<file path="src/rtl/plic_param_if.sv">
// -----------------------------------------------------------------------------
// plic_param_if
// Bus interface for the parametrised PLIC. It groups the configuration write
// port, the claim/complete handshake and the registered status outputs.
//
// Signals (direction seen from the controller, i.e. the slave modport):
//   cfg_we          in   config write strobe
//   cfg_kind        in   0 = priority, 1 = enable, 2 = threshold, 3 = ignored
//   cfg_idx         in   target source ID
//   cfg_data        in   write data; enable uses bit 0
//   claim_req       in   one-cycle claim request
//   complete_valid  in   one-cycle completion strobe
//   complete_id     in   source being completed
//   out_int_pending out  an eligible interrupt exists
//   out_int_id      out  winning source ID
//   out_claim_valid out  one-cycle claim grant pulse
//   out_claim_id    out  ID granted by the last claim
//
// Modports: master = CPU / configuration side, slave = controller.
// -----------------------------------------------------------------------------
interface plic_param_if #(
  parameter int ID_W   = 3,
  parameter int PRIO_W = 3
);
  logic              cfg_we;
  logic [1:0]        cfg_kind;
  logic [ID_W-1:0]   cfg_idx;
  logic [PRIO_W-1:0] cfg_data;
  logic              claim_req;
  logic              complete_valid;
  logic [ID_W-1:0]   complete_id;
  logic              out_int_pending;
  logic [ID_W-1:0]   out_int_id;
  logic              out_claim_valid;
  logic [ID_W-1:0]   out_claim_id;

  modport master (
    output cfg_we, cfg_kind, cfg_idx, cfg_data,
    output claim_req, complete_valid, complete_id,
    input  out_int_pending, out_int_id, out_claim_valid, out_claim_id
  );

  modport slave (
    input  cfg_we, cfg_kind, cfg_idx, cfg_data,
    input  claim_req, complete_valid, complete_id,
    output out_int_pending, out_int_id, out_claim_valid, out_claim_id
  );
endinterface

</file>
<file path="src/rtl/plic_param.sv">
// -----------------------------------------------------------------------------
// plic_param
// Parametrised platform-level interrupt controller. NUM_SRC interrupt lines
// pass through a gateway into a pending register; the highest-priority
// pending, enabled source whose priority exceeds the global threshold is
// reported to the CPU. A claim moves the winner from pending to in-service,
// a complete releases it again.
//
// Ports:
//   clk         system clock
//   rst_n       asynchronous active-low reset
//   int_signal  raw interrupt lines, synchronous to clk
//   bus         plic_param_if.slave: config port, claim/complete, outputs
//
// Optional feature (macro PLIC_EDGE_EN): sources with EDGE_MASK[i] = 1 use a
// rising-edge gateway with an edge-history flop. Without the macro every
// source is level-sensitive and EDGE_MASK has no effect.
// -----------------------------------------------------------------------------
module plic_param #(
  parameter int                 NUM_SRC   = 8,
  parameter int                 PRIO_W    = 3,
  parameter int                 ID_W      = $clog2(NUM_SRC),
  parameter logic [NUM_SRC-1:0] EDGE_MASK = {NUM_SRC{1'b0}}
) (
  input  logic               clk,
  input  logic               rst_n,
  input  logic [NUM_SRC-1:0] int_signal,
  plic_param_if.slave        bus
);

  localparam logic [1:0] KIND_PRIO   = 2'd0;
  localparam logic [1:0] KIND_ENABLE = 2'd1;
  localparam logic [1:0] KIND_THRESH = 2'd2;

  // Elaboration-time sanity check of the configuration.
  if (NUM_SRC < 2 || NUM_SRC > 32 || $bits(EDGE_MASK) != NUM_SRC) begin : g_bad_param
    $error("plic_param: NUM_SRC must be 2..32 and EDGE_MASK NUM_SRC bits wide");
  end

  logic [NUM_SRC-1:0] pending;
  logic [NUM_SRC-1:0] in_service;
  logic [NUM_SRC-1:0] enable;
  logic [PRIO_W-1:0]  prio [NUM_SRC];
  logic [PRIO_W-1:0]  threshold;

  logic [NUM_SRC-1:0] gate_set;
  logic [NUM_SRC-1:0] eligible;
  logic [NUM_SRC-1:0] claim_clr;
  logic [NUM_SRC-1:0] cpl_clr;
  logic [NUM_SRC-1:0] cfg_hit;
  logic               found;
  logic [ID_W-1:0]    win_id;
  logic [PRIO_W-1:0]  win_prio;

  // ---------------------------------------------------------------------------
  // Gateway
  // ---------------------------------------------------------------------------
`ifdef PLIC_EDGE_EN
  logic [NUM_SRC-1:0] int_prev;

  always_ff @(posedge clk or negedge rst_n) begin
    if (!rst_n) int_prev <= '0;
    else        int_prev <= int_signal;
  end

  // Edge sources pend on a rising edge even while in service, so one edge can
  // be deferred; a level held high does not re-pend them.
  assign gate_set = (int_signal & ~in_service & ~EDGE_MASK)
                  | (int_signal & ~int_prev   &  EDGE_MASK);
`else
  assign gate_set = int_signal & ~in_service;
`endif

  // ---------------------------------------------------------------------------
  // Arbiter over live state: highest priority wins, strict '>' keeps the
  // lowest ID on ties. Using live state (not the registered output) lets
  // back-to-back claims return distinct sources.
  // ---------------------------------------------------------------------------
  always_comb begin
    // NOTE: every variable gets a default before the loop so no latch is inferred.
    found    = 1'b0;
    win_id   = '0;
    win_prio = '0;
    eligible = '0;
    for (int i = 0; i < NUM_SRC; i++) begin
      eligible[i] = pending[i] & enable[i] & (prio[i] > threshold);
      if (eligible[i] && (!found || prio[i] > win_prio)) begin
        found    = 1'b1;
        win_id   = ID_W'(i);
        win_prio = prio[i];
      end
    end
  end

  // Per-source decode of claim, complete and config targets. IDs that match
  // no source (>= NUM_SRC) simply produce no hit and are ignored.
  always_comb begin
    claim_clr = '0;
    cpl_clr   = '0;
    cfg_hit   = '0;
    for (int i = 0; i < NUM_SRC; i++) begin
      claim_clr[i] = bus.claim_req & found & (win_id == ID_W'(i));
      cpl_clr[i]   = bus.complete_valid & in_service[i] & (bus.complete_id == ID_W'(i));
      cfg_hit[i]   = bus.cfg_we & (bus.cfg_idx == ID_W'(i));
    end
  end

  // ---------------------------------------------------------------------------
  // State and registered outputs
  // ---------------------------------------------------------------------------
  // NOTE: state uses non-blocking assignments so every update sees pre-edge
  // values; a claim and a config write in one cycle thus use pre-write state.
  always_ff @(posedge clk or negedge rst_n) begin
    if (!rst_n) begin
      pending             <= '0;
      in_service          <= '0;
      enable              <= '0;
      threshold           <= '0;
      // NOTE: the priority array is a small register file, not a RAM, so it
      // is reset along with everything else.
      for (int i = 0; i < NUM_SRC; i++) prio[i] <= '0;
      bus.out_int_pending <= 1'b0;
      bus.out_int_id      <= '0;
      bus.out_claim_valid <= 1'b0;
      bus.out_claim_id    <= '0;
    end else begin
      // A claim beats a same-cycle gateway set; a claim of an edge source
      // still in service keeps it in service.
      pending    <= (pending | gate_set) & ~claim_clr;
      in_service <= (in_service & ~cpl_clr) | claim_clr;

      for (int i = 0; i < NUM_SRC; i++) begin
        if (cfg_hit[i] && bus.cfg_kind == KIND_PRIO)   prio[i]   <= bus.cfg_data;
        if (cfg_hit[i] && bus.cfg_kind == KIND_ENABLE) enable[i] <= bus.cfg_data[0];
      end
      if (bus.cfg_we && bus.cfg_kind == KIND_THRESH) threshold <= bus.cfg_data;

      bus.out_int_pending <= found;
      bus.out_int_id      <= found ? win_id : '0;
      bus.out_claim_valid <= bus.claim_req;
      // A claim with no winner is spurious and reports ID 0.
      if (bus.claim_req) bus.out_claim_id <= found ? win_id : '0;
    end
  end

endmodule
</file>
<file path="src/flat_wrapper.sv">
// flat-port wrapper written by rule: the top's interface ports become plain ports
module plic_param_flat 
#(
  parameter int                 NUM_SRC   = 8,
  parameter int                 PRIO_W    = 3,
  parameter int                 ID_W      = $clog2(NUM_SRC),
  parameter logic [NUM_SRC-1:0] EDGE_MASK = {NUM_SRC{1'b0}}
)
  (clk, rst_n, int_signal, bus_cfg_we, bus_cfg_kind, bus_cfg_idx, bus_cfg_data, bus_claim_req, bus_complete_valid, bus_complete_id, bus_out_int_pending, bus_out_int_id, bus_out_claim_valid, bus_out_claim_id);
  plic_param_if #(.ID_W(ID_W), .PRIO_W(PRIO_W)) bus_i ();
  input  logic clk;
  input  logic rst_n;
  input  logic [NUM_SRC-1:0] int_signal;
  input wire logic [$bits(bus_i.cfg_we)-1:0] bus_cfg_we;
  input wire logic [$bits(bus_i.cfg_kind)-1:0] bus_cfg_kind;
  input wire logic [$bits(bus_i.cfg_idx)-1:0] bus_cfg_idx;
  input wire logic [$bits(bus_i.cfg_data)-1:0] bus_cfg_data;
  input wire logic [$bits(bus_i.claim_req)-1:0] bus_claim_req;
  input wire logic [$bits(bus_i.complete_valid)-1:0] bus_complete_valid;
  input wire logic [$bits(bus_i.complete_id)-1:0] bus_complete_id;
  output wire logic [$bits(bus_i.out_int_pending)-1:0] bus_out_int_pending;
  output wire logic [$bits(bus_i.out_int_id)-1:0] bus_out_int_id;
  output wire logic [$bits(bus_i.out_claim_valid)-1:0] bus_out_claim_valid;
  output wire logic [$bits(bus_i.out_claim_id)-1:0] bus_out_claim_id;
  assign bus_i.cfg_we = bus_cfg_we;
  assign bus_i.cfg_kind = bus_cfg_kind;
  assign bus_i.cfg_idx = bus_cfg_idx;
  assign bus_i.cfg_data = bus_cfg_data;
  assign bus_i.claim_req = bus_claim_req;
  assign bus_i.complete_valid = bus_complete_valid;
  assign bus_i.complete_id = bus_complete_id;
  assign bus_out_int_pending = bus_i.out_int_pending;
  assign bus_out_int_id = bus_i.out_int_id;
  assign bus_out_claim_valid = bus_i.out_claim_valid;
  assign bus_out_claim_id = bus_i.out_claim_id;
  plic_param #(.NUM_SRC(NUM_SRC), .PRIO_W(PRIO_W), .ID_W(ID_W), .EDGE_MASK(EDGE_MASK)) u_core (.clk(clk), .rst_n(rst_n), .int_signal(int_signal), .bus(bus_i));
endmodule
</file>
<file path="config.mk">
export PLATFORM = asap7
export DESIGN_NAME = plic_param_flat
export DESIGN_NICKNAME = d
export VERILOG_FILES = /design/src/rtl/plic_param_if.sv /design/src/rtl/plic_param.sv /design/src/flat_wrapper.sv
export SDC_FILE = /design/constraint.sdc
export NUM_CORES = 1
export LEC_CHECK = 0
export BUFFER_PORTS_ARGS = -buffer_cell BUFx2_ASAP7_75t_R
export CAP_MARGIN = 20
export CORE_UTILIZATION = 40
export CORNER = TC
export CTS_BUF_LIST = BUFx4_ASAP7_75t_R
export CTS_CLUSTER_DIAMETER = 50
export CTS_CLUSTER_SIZE = 40
export DETAILED_ROUTE_END_ITERATION = 10
export GPL_TIMING_DRIVEN = 0
export HOLD_SLACK_MARGIN = 8.0
export PLACE_DENSITY = 0.7
export SYNTH_ARGS = -nofsm -noshare
export SYNTH_HDL_FRONTEND = slang
export SYNTH_SLANG_ARGS = --single-unit
</file>
<file path="constraint.sdc">
# times in ps, capacitances in fF
create_clock -name clk -period 910 [get_ports clk]
set_input_delay 91 -clock clk [delete_from_list [all_inputs] [get_ports clk]]
set_output_delay 91 -clock clk [all_outputs]
set_load 5 [all_outputs]
</file>
# ---- Word level (Yosys, flattened, before mapping)
# Index checks and enable logic that the tools add are counted.
dict set report classes {
  order_cmp 15
  eq_ne 23
  n_mux 23
  n_bitwise 57
  reduce_logical 42
}
# op n
set op_table {}
lappend op_table {{1-bit AND} 49}
lappend op_table {{3-bit greater-than comparator} 15}
lappend op_table {{3-bit == test, second input constant} 12}
lappend op_table {{3-bit 2-to-1 mux} 12}
lappend op_table {{8-bit AND} 3}
lappend op_table {{1-bit logical AND} 24}
lappend op_table {{8-bit NOT} 3}
lappend op_table {{3-bit by 2-bit == test with 1-bit output, second input constant} 6}
lappend op_table {{8-bit OR} 2}
lappend op_table {{3-bit by 1-bit == test with 1-bit output, second input constant} 3}
lappend op_table {{3-bit logical NOT} 3}
lappend op_table {{1-bit 2-to-1 mux} 9}
lappend op_table {{1-bit logical NOT} 7}
lappend op_table {{1-bit logical OR} 7}
lappend op_table {{2-bit 2-to-1 mux} 2}
lappend op_table {{2-bit by 1-bit == test with 1-bit output, second input constant} 1}
lappend op_table {{2-bit == test, second input constant} 1}
lappend op_table {{2-bit logical NOT} 1}
dict set report word_totals {
  regBits 59
}

# ---- Logic depth before layout (Yosys ltp)
# Gate-level depths: netlist (run 1).
dict set report depth {
  depth_word 35
  mapped_depth 23
  mapped_depth_nobuf 21
}

# ---- Least setup slack after synthesis (run 1)
# No wires, ideal clock.
dict set report synth_path {
  path_type {register to register}
  from {register u_core.threshold[1]}
  to {register u_core.in_service[3]}
  setup_ps 27.8
  t_arrival_ps 759.9
  required_time_ps 882.2
  path_slack_ps 122.2
  stages_incl_launch_ff 24
  cell_sequence {DFFASRHQNx1 > BUFx12f > INVx8 > AO211x2 > AO21x1 > BUFx6f > OAI21x1 > OA211x2 > AOI221x1 > OA211x2 > AO211x2 > AO21x2 > AO21x2 > NAND3x1 > OA31x2 > AND5x2 > NOR3x2 > OA221x2 > AO221x1 > AO22x2 > OR4x1 > BUFx6f > OR3x2 > OAI22x1}
}
dict set report synth_via {
  elab_chain_cells 34
  elab_cells_between_ends 70
}
# element line_no
set synth_lines {}
lappend synth_lines {{start: declaration} plic_param.sv:44} ;# logic [PRIO_W-1:0] threshold;
lappend synth_lines {{start signal: assignment} plic_param.sv:136} ;# if (bus.cfg_we && bus.cfg_kind == KIND_THRESH) threshold <= bus.cfg_data;
lappend synth_lines {{3-bit greater-than comparator} plic_param.sv:86} ;# eligible[i] = pending[i] & enable[i] & (prio[i] > threshold);
lappend synth_lines {{1-bit AND} plic_param.sv:86}
lappend synth_lines {{3-bit 2-to-1 mux or 1-bit 2-to-1 mux (tied branches)} plic_param.sv:87} ;# if (eligible[i] && (!found || prio[i] > win_prio)) begin
lappend synth_lines {{3-bit greater-than comparator or 1-bit logical NOT (tied branches)} plic_param.sv:87}
lappend synth_lines {{1-bit logical OR} plic_param.sv:87}
lappend synth_lines {{1-bit logical AND} plic_param.sv:87}
lappend synth_lines {{3-bit 2-to-1 mux or 1-bit 2-to-1 mux (tied branches)} plic_param.sv:87}
lappend synth_lines {{3-bit greater-than comparator or 1-bit logical NOT (tied branches)} plic_param.sv:87}
lappend synth_lines {{[18 not listed]} --}
lappend synth_lines {{3-bit 2-to-1 mux or 1-bit 2-to-1 mux (tied branches)} plic_param.sv:87}
lappend synth_lines {{3-bit greater-than comparator or 1-bit logical NOT (tied branches)} plic_param.sv:87}
lappend synth_lines {{1-bit logical OR} plic_param.sv:87}
lappend synth_lines {{1-bit logical AND} plic_param.sv:87}
lappend synth_lines {{3-bit 2-to-1 mux or 1-bit 2-to-1 mux (tied branches)} plic_param.sv:87}
lappend synth_lines {{3-bit by 2-bit == test with 1-bit output or 1-bit AND (tied branches)} plic_param.sv:102} ;# claim_clr[i] = bus.claim_req & found & (win_id == ID_W'(i));
lappend synth_lines {{1-bit AND (*)} plic_param.sv:102}
lappend synth_lines {{8-bit OR (*)} plic_param.sv:130} ;# in_service <= (in_service & ~cpl_clr) | claim_clr;
lappend synth_lines {{end signal: assignment} plic_param.sv:130}
lappend synth_lines {{end: declaration} plic_param.sv:41} ;# logic [NUM_SRC-1:0] in_service;
# Every way passes the cells marked *; elsewhere a longest branch is shown, timed or not.
# A chain may end at the register's enable or synchronous reset.

# ---- Worst setup path after layout (run 1)
dict set report layout_path {
  from {register u_core.threshold[1]}
  to {register u_core.pending[1]}
}
dict set report layout_via {
  elab_chain_cells 35
  elab_cells_between_ends 71
}
# element line_no
set layout_lines {}
lappend layout_lines {{3-bit greater-than comparator} plic_param.sv:86}
lappend layout_lines {{1-bit AND} plic_param.sv:86}
lappend layout_lines {{3-bit 2-to-1 mux or 1-bit 2-to-1 mux (tied branches)} plic_param.sv:87}
lappend layout_lines {{3-bit greater-than comparator or 1-bit logical NOT (tied branches)} plic_param.sv:87}
lappend layout_lines {{1-bit logical OR} plic_param.sv:87}
lappend layout_lines {{1-bit logical AND} plic_param.sv:87}
lappend layout_lines {{3-bit 2-to-1 mux or 1-bit 2-to-1 mux (tied branches)} plic_param.sv:87}
lappend layout_lines {{3-bit greater-than comparator or 1-bit logical NOT (tied branches)} plic_param.sv:87}
lappend layout_lines {{[19 not listed]} --}
lappend layout_lines {{3-bit greater-than comparator or 1-bit logical NOT (tied branches)} plic_param.sv:87}
lappend layout_lines {{1-bit logical OR} plic_param.sv:87}
lappend layout_lines {{1-bit logical AND} plic_param.sv:87}
lappend layout_lines {{3-bit 2-to-1 mux or 1-bit 2-to-1 mux (tied branches)} plic_param.sv:87}
lappend layout_lines {{3-bit by 1-bit == test with 1-bit output or 1-bit AND (tied branches)} plic_param.sv:102}
lappend layout_lines {{1-bit AND (*)} plic_param.sv:102}
lappend layout_lines {{8-bit NOT (*)} plic_param.sv:129} ;# pending <= (pending | gate_set) & ~claim_clr;
lappend layout_lines {{8-bit AND (*)} plic_param.sv:129}
lappend layout_lines {{end signal: assignment} plic_param.sv:129}
lappend layout_lines {{end: declaration} plic_param.sv:40} ;# logic [NUM_SRC-1:0] pending;
# Marks and branches as above.

==> impl_metrics.tcl, run 1 <==
set metrics [dict create \
    synth-main-ff-cell "DFFASRHQNx1" \
    cts_hold_buf 0 \
    drv_cap 0 \
    synth_area_sq_um 62.9 \
    grt_max_degree 60 \
    layout.nets 586 \
    worst_pin_slew_ps 296 \
    rows 46 \
    cp.required_ps 967 \
    grt_overflow 0 \
    drt_wl_total_mm 1.29 \
    antenna_cells 0 \
    busiest_layer "M2" \
    startpoint_type "flop" \
    finalHoldViolations 0 \
    tritoncts "built" \
    h-tree-depth 3 \
    syn_inst 466 \
    grt.total_usage_pct 7.54 \
    syn_area_per_cell_sq_um 0.135 \
    dp_hpwl_um 980 \
    rsz0062_at_grt "no" \
    combPwrFrac_pct 64.5 \
    initial_core_util_pct 40.6 \
    reg2reg_slack_ps 69 \
    grt_first_pass_wirelength_mm 2.07 \
    synth_cell_type_count 46 \
    tns_ps 0 \
    maxSlewHeadroom_pct 7.37 \
    drt_pass1_iterations 4 \
    async_flop_share_pct 100 \
    netlist_top_cells_area "DFFASRHQNx1, AO21x1, INVx1, NOR2x1, NAND2x1" \
    viasPerCell 7.20 \
    whs_ps 35.1 \
    min_to "u_core.bus.out_claim_valid$_DFF_PN0_" \
    ys_ff_latch 59 \
    power.internal_w 0.000273 \
    leakagePower_nw 47.3 \
    p_sw_share_pct 46.0 \
    yosysSeqAreaShare_pct 35.5 \
    vias 4744 \
    drcViolationCount 0 \
    synth_top_area_share_pct 35.5 \
    numCtsBuffers 9 \
    critPathSlowestCell "DFFASRHQNx1" \
    crit_path_end_kind "flop" \
    cts_root_buf "BUFx4" \
    path_clk_slew_ps 22 \
    layoutNonFillerInstCount 659 \
    p_per_area_nw_per_um2 7060 \
    m2_usage_pct 17.6 \
    r2r_start "u_core.threshold[1]$_DFFE_PN0P_" \
    crit_buf_inv 4 \
    min_from "bus_claim_req" \
    m3_usage_pct 15.5 \
    finalCritPeriodShare_pct 92.4 \
    min_period_ps 841 \
    drtAntennaViolNets 0 \
    crit_family "compound AO/OA/AOI/OAI gates" \
    hold_class "input port to flop" \
    die_x_um 14.5 \
    first_iter_violations 108 \
    clock_path_buffers 2 \
    ctsResizeCount 0 \
    finClkSkew_ps 4.04 \
    drive_gt1_share_pct 31.0 \
    first_global_vias 4233 \
    io_pins 32 \
    clock_latency_ps 63 \
    status "completed" \
    reg2regPathDepth 23 \
    areaGrowthSynthToFinish_pct 13.7 \
    max_freq_mhz 1190 \
    yosys_warnings 1 \
    setup_viol 0 \
    peakVddDrop_mv 1.62 \
    power.net_switching_w 0.000232 \
    cts_setup_buffers 0 \
    crit_fanout 8 \
    path_common_cell "OA211x2" \
    crit_path_max_incr_delay_ps 68 \
    seqPwrFrac_pct 25.3 \
    synth_area_leader_cell "DFFASRHQNx1" \
    crit_chain "BUFx12f -> INVx8 -> AO211x2 -> AO21x1 -> BUFx6f -> OAI21x1 -> OA211x2 -> AOI221x1 -> OA211x2 -> OR3x1 -> OA211x2 -> OR3x1 -> OA21x2 -> OA31x2 -> AO32x1 -> NOR3x2 -> OAI22x1 -> AO221x1 -> AO22x2 -> OR4x1 -> BUFx6f -> OR3x2 -> OA31x2" \
    path_depth 23 \
    use_m4_pct 1.67 \
    numClockSinks 59 \
    avgRoutedWirePerCell_um 1.96 \
    crit_type "flop to flop" \
    hold_depth 1 \
    io_buffers 27 \
    core_area_sq_um 155 \
    arrival_ps 898 \
    r2r-end "u_core.pending[1]$_DFF_PN0_" \
    fin_util_pct 46.2 \
    die_y_um 14.5 \
    p_clk_share_pct 10.2 \
    gp_congestion 0.545 \
    dp.cells 643 \
    slew_viol_final 0 \
    dieArea_sq_um 211 \
]
cell usage in the layout, fill, tap and decap left out, types with 3 or more instances in the layout:
master	n
OAI21x1	11
OA211x2	13
AO32x1	10
NOR2x1	31
NAND2x1	30
AND2x2	26
OA31x2	8
DFFASRHQNx1	59
OR3x1	19
AOI211x1	3
AND4x1	8
AO211x2	4
AO21x1	46
TIEHIx1	59
NOR3x2	3
BUFx2	32
OA21x2	25
OAI22x1	5
OR2x2	8
MAJx2	12
AO21x2	3
BUFx4	10
BUFx6f	4
INVx1	63
OR4x1	4
AOI21x1	3
AO221x1	4
INVx2	6
OA22x2	3
AO22x1	5
AND3x1	22
NAND3x1	5
metal layers:
metal / vias to the layer above / wire (um)
M3: 279 / 661
M7: - / 0
M6: 0 / 0
M4: 41 / 101
M1: 1773 / -
M5: 0 / 30
M2: 2651 / 496
power by group through the flow:
stage           Clock, W  Sequential (W)  Combinational, W
2_1_floorplan          0        0.000126          0.000285
3_3_place_gp           0        0.000130          0.000318
3_5_place_dp           0        0.000130          0.000323
4_1_cts        0.0000527        0.000128          0.000324
5_1_grt        0.0000553        0.000129          0.000340
6_report       0.0000517        0.000128          0.000326
Yosys cell counts (2+ instances only):
cell type,count
AND2x2,26
AND3x1,22
AND3x4,2
AND4x1,8
AO211x2,4
AO21x1,46
AO21x2,3
AO221x1,4
AO22x1,5
AO31x2,2
AO32x1,10
AOI211x1,3
AOI21x1,3
AOI22x1,2
BUFx2,5
BUFx6f,4
DFFASRHQNx1,59
INVx1,63
INVx2,3
MAJx2,12
NAND2x1,30
NAND3x1,5
NOR2x1,31
NOR3x2,3
OA211x2,13
OA21x2,25
OA221x2,2
OA22x2,3
OA31x2,8
OAI21x1,11
OAI22x1,5
OR2x2,8
OR3x1,19
OR3x2,2
OR4x1,4
cell type report:
class / instances / area, sq um
plain buffers: 13 / 1.55
clock buffers: 9 / 0.919
clock inverters: 7 / 0.539
fillers: 798 / 83.4
inverters: 68 / 3.15
multi-input cells: 325 / 35.8
flip-flops and latches: 59 / 22.4
well taps: 92 / 2.68
tie cells: 59 / 2.58
repair buffers: 27 / 1.97
worst max-delay path by stage:
stage,end,slack [ps],start
final,u_core.pending[1]$_DFF_PN0_,69,u_core.threshold[1]$_DFFE_PN0P_
after global routing,u_core.in_service[3]$_DFF_PN0_,47,u_core.prio[19]$_DFFE_PN0P_
after floorplan,u_core.in_service[3]$_DFF_PN0_,122,u_core.threshold[1]$_DFFE_PN0P_
after global placement,u_core.in_service[3]$_DFF_PN0_,88,u_core.prio[19]$_DFFE_PN0P_
after detailed placement,u_core.in_service[3]$_DFF_PN0_,75,u_core.threshold[1]$_DFFE_PN0P_
after CTS,u_core.in_service[3]$_DFF_PN0_,75,u_core.prio[19]$_DFFE_PN0P_
metrics by stage:
stage                     total power, W  setup slack [ps]  area (sq um)
after floorplan                 0.000411               122          65.5
after global placement          0.000448              87.8          70.1
after detailed placement        0.000453              74.8          70.1
after CTS                       0.000505              74.7          71.6
after global routing            0.000525              47.3          71.6
final                           0.000506              69.1          71.6
sequential cells by signal, summed over array words and instances (netlist names):
| name | cells |
|---|---|
| u_core.bus.out_claim_id | 3 |
| u_core.bus.out_claim_valid | 1 |
| u_core.bus.out_int_id | 3 |
| u_core.bus.out_int_pending | 1 |
| u_core.enable | 8 |
| u_core.in_service | 8 |
| u_core.pending | 8 |
| u_core.prio | 24 |
| u_core.threshold | 3 |
kinds of logic after synthesis:
logic type | after synthesis | share of synthesized area (%)
simple gates | 162 | 25.2
other cells | 1 | 0.0695
fa+ha+maj | 12 | 2.50
flops | 59 | 35.5
compound gates | 151 | 29.2
buf+inv | 81 | 7.46
(Power assumes the default switching activity.)
==> inputs of run 2 (changes only) <==
--- a/config.mk
+++ b/config.mk
@@ -13,7 +13,6 @@
 export CTS_CLUSTER_DIAMETER = 50
 export CTS_CLUSTER_SIZE = 40
 export DETAILED_ROUTE_END_ITERATION = 10
-export GPL_TIMING_DRIVEN = 0
 export HOLD_SLACK_MARGIN = 8.0
 export PLACE_DENSITY = 0.7
 export SYNTH_ARGS = -nofsm -noshare
==> run 2 against run 1 <==
Effect of this change: utilization is 0.75 points lower; clock skew down 0.19 ps; die area is the same; largest cell class unchanged; critical endpoint is now u_core.pending[2]$_DFF_PN0_; global-route usage is essentially flat; critical path type unchanged; worst hold slack worse by 1.5 ps; routed wire length shrank 0.39%; sequential power is essentially flat; non-clock buffer count fell by 8; clock power is essentially flat; sequential share of layout area is 0.52 points higher; sequential cell count is the same; combinational power decreased by 5%.
==> impl_metrics.tcl, run 2 (synthesis results as in run 1) <==
set metrics [dict create \
    core_area_sq_um 155 \
    place_ws_ps 57.2 \
    drtAntennaViolNets 0 \
    antenna_cells 0 \
    tritoncts "built" \
    max_freq_mhz 1170 \
    worst_pin_slew_ps 215 \
    avgRoutedWirePerCell_um 1.97 \
    io_pins 32 \
    wl_m3_um 640 \
    clock_latency_ps 63 \
    hold_depth 1 \
    ctsResizeCount 0 \
    rows 46 \
    startpoint "u_core.threshold[1]$_DFFE_PN0P_" \
    fill_cells 774 \
    min_period_ps 858 \
    first_iter_violations 104 \
    setup_slack_ps 52.2 \
    cts_setup_buffers 0 \
    cts_root_buf "BUFx4" \
    dr_wl_m4_um 108 \
    r2r-end "u_core.pending[2]$_DFF_PN0_" \
    viasPerCell 7.16 \
    status "completed" \
    die_x_um 14.5 \
    h-tree-depth 3 \
    grt.total_usage_pct 7.54 \
    cts_hold_buf 0 \
    crit_fanout 8 \
    combPwrFrac_pct 62.9 \
    min_from "bus_claim_req" \
    areaGrowthSynthToFinish_pct 11.9 \
    power.net_switching_w 0.000230 \
    crit_type "flop to flop" \
    gp_congestion 0.565 \
    first_global_vias 4156 \
    grt_max_degree 60 \
    hold_class "input port to flop" \
    path_clk_slew_ps 23 \
    p_per_area_nw_per_um2 7000 \
    drive_gt1_share_pct 30.1 \
    min_to "u_core.bus.out_claim_valid$_DFF_PN0_" \
    drt_wl_total_mm 1.29 \
    final_cell_mix "INVx1, DFFASRHQNx1, TIEHIx1, AO21x1" \
    grt_first_pass_wirelength_mm 2.05 \
    p_sw_share_pct 46.6 \
    final_common_cell "INVx1" \
    crit_path_end_kind "flop" \
    finClkSkew_ps 3.85 \
    reg2regPathDepth 20 \
    rsz0062_at_grt "no" \
    setup_viol 0 \
    seqPwrFrac_pct 26.6 \
    p_clk_share_pct 10.5 \
    finalHoldViolations 0 \
    power.internal_w 0.000263 \
    drv_cap 0 \
    dp_hpwl_um 985 \
    vias 4661 \
    tns_ps 0 \
    reg2reg_slack_ps 52 \
    clock_path_buffers 2 \
    slew_viol_final 0 \
    peakVddDrop_mv 1.75 \
    startpoint_type "flop" \
    maxSlewHeadroom_pct 32.7 \
    io_buffers 31 \
    drcViolationCount 0 \
    grt_overflow 0 \
    dieArea_sq_um 211 \
    initial_core_util_pct 40.6 \
    numCtsBuffers 9 \
    leakagePower_nw 45.5 \
    r2r_start "u_core.threshold[1]$_DFFE_PN0P_" \
    layout.nets 578 \
    die_y_um 14.5 \
    finalCritPeriodShare_pct 94.3 \
    drt_pass1_iterations 4 \
    numClockSinks 59 \
    arrival_ps 914 \
    largest_reg_flops 24 \
    cp.required_ps 967 \
    top_register "u_core.prio" \
    wl_m2_um 499 \
]
run 2: power by group through the flow:
stage / Clock [W] / Sequential [W] / Combinational, W
floorplan: 0 / 0.000126 / 0.000285
global placement: 0 / 0.000133 / 0.000305
detailed placement: 0 / 0.000133 / 0.000307
CTS: 0.0000521 / 0.000131 / 0.000309
global route: 0.0000551 / 0.000132 / 0.000324
finish: 0.0000518 / 0.000131 / 0.000310
run 2: worst max-delay path, stage by stage (launching register included):
cell	delay [ps]
DFFASRHQNx1	110
INVx8	18
AO211x2	29
AO21x1	41
OAI21x1	46
OA211x2	42
AOI221x1	33
OA211x2	55
OR3x1	31
OA211x2	31
OR3x1	39
OA21x2	31
OA31x2	37
AO32x1	46
NOR3x2	21
OAI22x1	24
AO221x1	38
AO22x1	36
OR4x1	57
OR3x2	52
OA31x2	29
run 2: stage by stage:
step                area [sq um]  hold slack (ps)  instances  util [%]  total power [W]
finish                      70.4             33.6        651      45.4         0.000493
global route                70.4             30.4        651      45.4         0.000512
CTS                         70.4             32.9        651      45.4         0.000492
detailed placement          68.9             57.0        635      44.5         0.000440
global placement            68.9             56.7        635      44.5         0.000437
floorplan                   65.5             54.6        524         -         0.000411
run 2: worst max-delay path by stage:
stage	end	slack (ps)	cells past startpoint
after floorplan	u_core.in_service[3]$_DFF_PN0_	122	23
after global placement	u_core.in_service[3]$_DFF_PN0_	70	20
after detailed placement	u_core.in_service[3]$_DFF_PN0_	57	20
after CTS	u_core.pending[2]$_DFF_PN0_	59	20
after global routing	u_core.pending[2]$_DFF_PN0_	30	20
final	u_core.pending[2]$_DFF_PN0_	52	20
run 2: metal layers:
layer	GRT usage [%]	part of all wire (%)
M2	18.1	39
M3	14.9	50
M4	1.52	8.4
M5	2.19	2.8
M6	0	0
M7	0	0
run 2: cell type report:
cell class                 instances  area (sq um)  area share (%)
timing repair buffer              32          2.35            3.33
inverter                          68          3.15            4.47
multi-input combinational        325          35.8            50.9
clock inverter                     7         0.539           0.766
tie                               59          2.58            3.67
clock buffer                       9         0.919            1.30
sequential                        59          22.4            31.8
tap                               92          2.68            3.81
==> inputs of run 3 (changes only) <==
--- a/config.mk
+++ b/config.mk
@@ -7,14 +7,15 @@
 export LEC_CHECK = 0
 export BUFFER_PORTS_ARGS = -buffer_cell BUFx2_ASAP7_75t_R
 export CAP_MARGIN = 20
-export CORE_UTILIZATION = 40
+export CORE_UTILIZATION = 60
 export CORNER = TC
 export CTS_BUF_LIST = BUFx4_ASAP7_75t_R
 export CTS_CLUSTER_DIAMETER = 50
 export CTS_CLUSTER_SIZE = 40
 export DETAILED_ROUTE_END_ITERATION = 10
 export HOLD_SLACK_MARGIN = 8.0
-export PLACE_DENSITY = 0.7
+export PLACE_DENSITY = 0.92
+export RECOVER_POWER = 100
 export SYNTH_ARGS = -nofsm -noshare
 export SYNTH_HDL_FRONTEND = slang
 export SYNTH_SLANG_ARGS = --single-unit
==> run 3 against run 2 <==
Effect of this change: register-to-register slack worse by 20 ps; routed wire length shrank 0.62%; cell area fell by 1.1%; clock power shrank 5.0%; die area shrank 29%; sequential share of layout area up 0.36 points; sequential power is essentially flat; final cell count is 2.9% lower; worst hold slack better by 2.1 ps; largest cell class unchanged; critical path type unchanged.
==> impl_metrics.tcl, run 3 (synthesis results as in run 1) <==
set metrics [dict create \
    dpl_cell_area_sq_um 68.4 \
    wl_m3_um 660 \
    viasPerCell 7.50 \
    antenna_cells 0 \
    reg2reg_slack_ps 32 \
    largest_reg_flops 24 \
    core_area_sq_um 102 \
    crit_family "compound AO/OA/AOI/OAI gates" \
    ctsResizeCount 0 \
    slew_viol_final 0 \
    max_freq_mhz 1140 \
    tritoncts "built" \
    rsz0062_at_grt "no" \
    h-tree-depth 3 \
    path_clk_slew_ps 21 \
    numClockSinks 59 \
    startpoint_type "flop" \
    maxSlewHeadroom_pct 12.3 \
    numCtsBuffers 9 \
    status "completed" \
    initial_core_util_pct 61.7 \
    setup_viol 0 \
    crit_fanout 8 \
    io_pins 32 \
    top_register "u_core.prio" \
    drive_gt1_share_pct 29.6 \
    tns_ps 0 \
    final_cell_mix "INVx1, DFFASRHQNx1, TIEHIx1, AO21x1, BUFx2" \
    worst_pin_slew_ps 281 \
    dr_wl_m4_um 166 \
    first_global_vias 4421 \
    clock_latency_ps 62 \
    final_common_cell "INVx1" \
    clock_path_buffers 2 \
    crit_path_max_incr_delay_ps 110 \
    first_iter_violations 138 \
    drv_cap 0 \
    die_y_um 12.2 \
    vias 4741 \
    cp.required_ps 952 \
    die_x_um 12.2 \
    rows 37 \
    finalCritPeriodShare_pct 96.5 \
    dp_hpwl_um 980 \
    gp_congestion 0.595 \
    drt_wl_total_mm 1.28 \
    drcViolationCount 0 \
    drtAntennaViolNets 0 \
    cts_hold_buf 0 \
    fill_cells 473 \
    crit_path_end_kind "flop" \
    peakVddDrop_mv 2.92 \
    areaGrowthSynthToFinish_pct 10.6 \
    drt_pass1_iterations 4 \
    finClkSkew_ps 3.64 \
    dieArea_sq_um 150 \
    p_per_area_nw_per_um2 7080 \
    avgRoutedWirePerCell_um 2.02 \
    critPathSlowestCell "DFFASRHQNx1" \
    grt.total_usage_pct 10.7 \
    grt_overflow 0 \
    min_period_ps 878 \
    arrival_ps 921 \
    wl_m2_um 409 \
    crit_chain "INVx8 -> AO211x2 -> AO21x1 -> OAI21x1 -> OA211x2 -> AOI221x1 -> OA211x2 -> AO211x2 -> AO21x1 -> AO21x2 -> NAND3x1 -> OA31x2 -> AND3x1 -> NOR3x2 -> OA221x2 -> AO221x1 -> AO22x2 -> OR4x1 -> OR3x2 -> OAI22x1" \
    stdcell_area_sq_um 69.6 \
    layout.nets 578 \
    io_buffers 31 \
    hold_class "input port to flop" \
    crit_buf_inv 1 \
    leakagePower_nw 45.1 \
    grt_first_pass_wirelength_mm 2.08 \
    cts_setup_buffers 0 \
    cts_root_buf "BUFx4" \
    finalHoldViolations 0 \
    grt_max_degree 60 \
    crit_type "flop to flop" \
]
## run 3: per-layer routing
metal  vias up  share of wire, %  track usage, %
M7           -                 0               0
M6           0              0.16               0
M5           2               3.0            2.71
M4          52                13            2.57
M3         383                52            22.3
M2        2547                32            24.6
M1        1757                 -               -
## run 3: final timing paths
path,cells past startpoint,start,end
max,20,u_core.threshold[1]$_DFFE_PN0P_,u_core.in_service[3]$_DFF_PN0_
min,1,bus_claim_req,u_core.bus.out_claim_valid$_DFF_PN0_
max reg2reg,20,u_core.threshold[1]$_DFFE_PN0P_,u_core.in_service[3]$_DFF_PN0_
min reg2reg,1,u_core.in_service[3]$_DFF_PN0_,u_core.in_service[3]$_DFF_PN0_
max in group asynchronous,2,rst_n,u_core.pending[3]$_DFF_PN0_
min in group asynchronous,2,rst_n,u_core.prio[16]$_DFFE_PN0P_
## run 3: layout make-up
class | instances | area (sq um) | area share [%]
Timing Repair Buffer | 32 | 2.33 | 3.35
Inverter | 68 | 3.15 | 4.52
Clock inverter | 6 | 0.423 | 0.607
Tap cell | 74 | 2.16 | 3.10
Tie cell | 59 | 2.58 | 3.71
Clock buffer | 9 | 0.919 | 1.32
Sequential cell | 59 | 22.4 | 32.1
Multi-Input combinational cell | 325 | 35.7 | 51.3
## run 3: power by group
part | switching (W) | leakage, nW | total (W) | internal, W
Combinational | 0.000178 | 32.7 | 0.000313 | 0.000135
Sequential | 0.0000238 | 10.9 | 0.000131 | 0.000107
Clock | 0.0000291 | 1.51 | 0.0000492 | 0.0000201
Total | 0.000231 | 45.1 | 0.000493 | 0.000262
## run 3: stage by stage
step                utilization [%]  std cells  hold slack, ps  total power (W)  worst slack [ps]
finish                         68.3        632            35.7         0.000493              31.7
global route                   68.3        632            32.0         0.000509              12.8
CTS                            68.4        632            34.3         0.000490              50.9
detailed placement             67.1        617            57.3         0.000441              51.2
global placement               67.1        617            56.8         0.000434              72.8
floorplan                         -        524            54.6         0.000411               122
## run 3: worst register-to-register path, stage delays in order (launching register included)
cell         delay, ps
DFFASRHQNx1        110
INVx8               18
AO211x2             29
AO21x1              41
OAI21x1             47
OA211x2             42
AOI221x1            33
OA211x2             52
AO211x2             35
AO21x1              34
AO21x2              33
NAND3x1             20
OA31x2              47
AND3x1              44
NOR3x2              31
OA221x2             44
AO221x1             38
AO22x2              36
OR4x1               56
OR3x2               53
OAI22x1             16
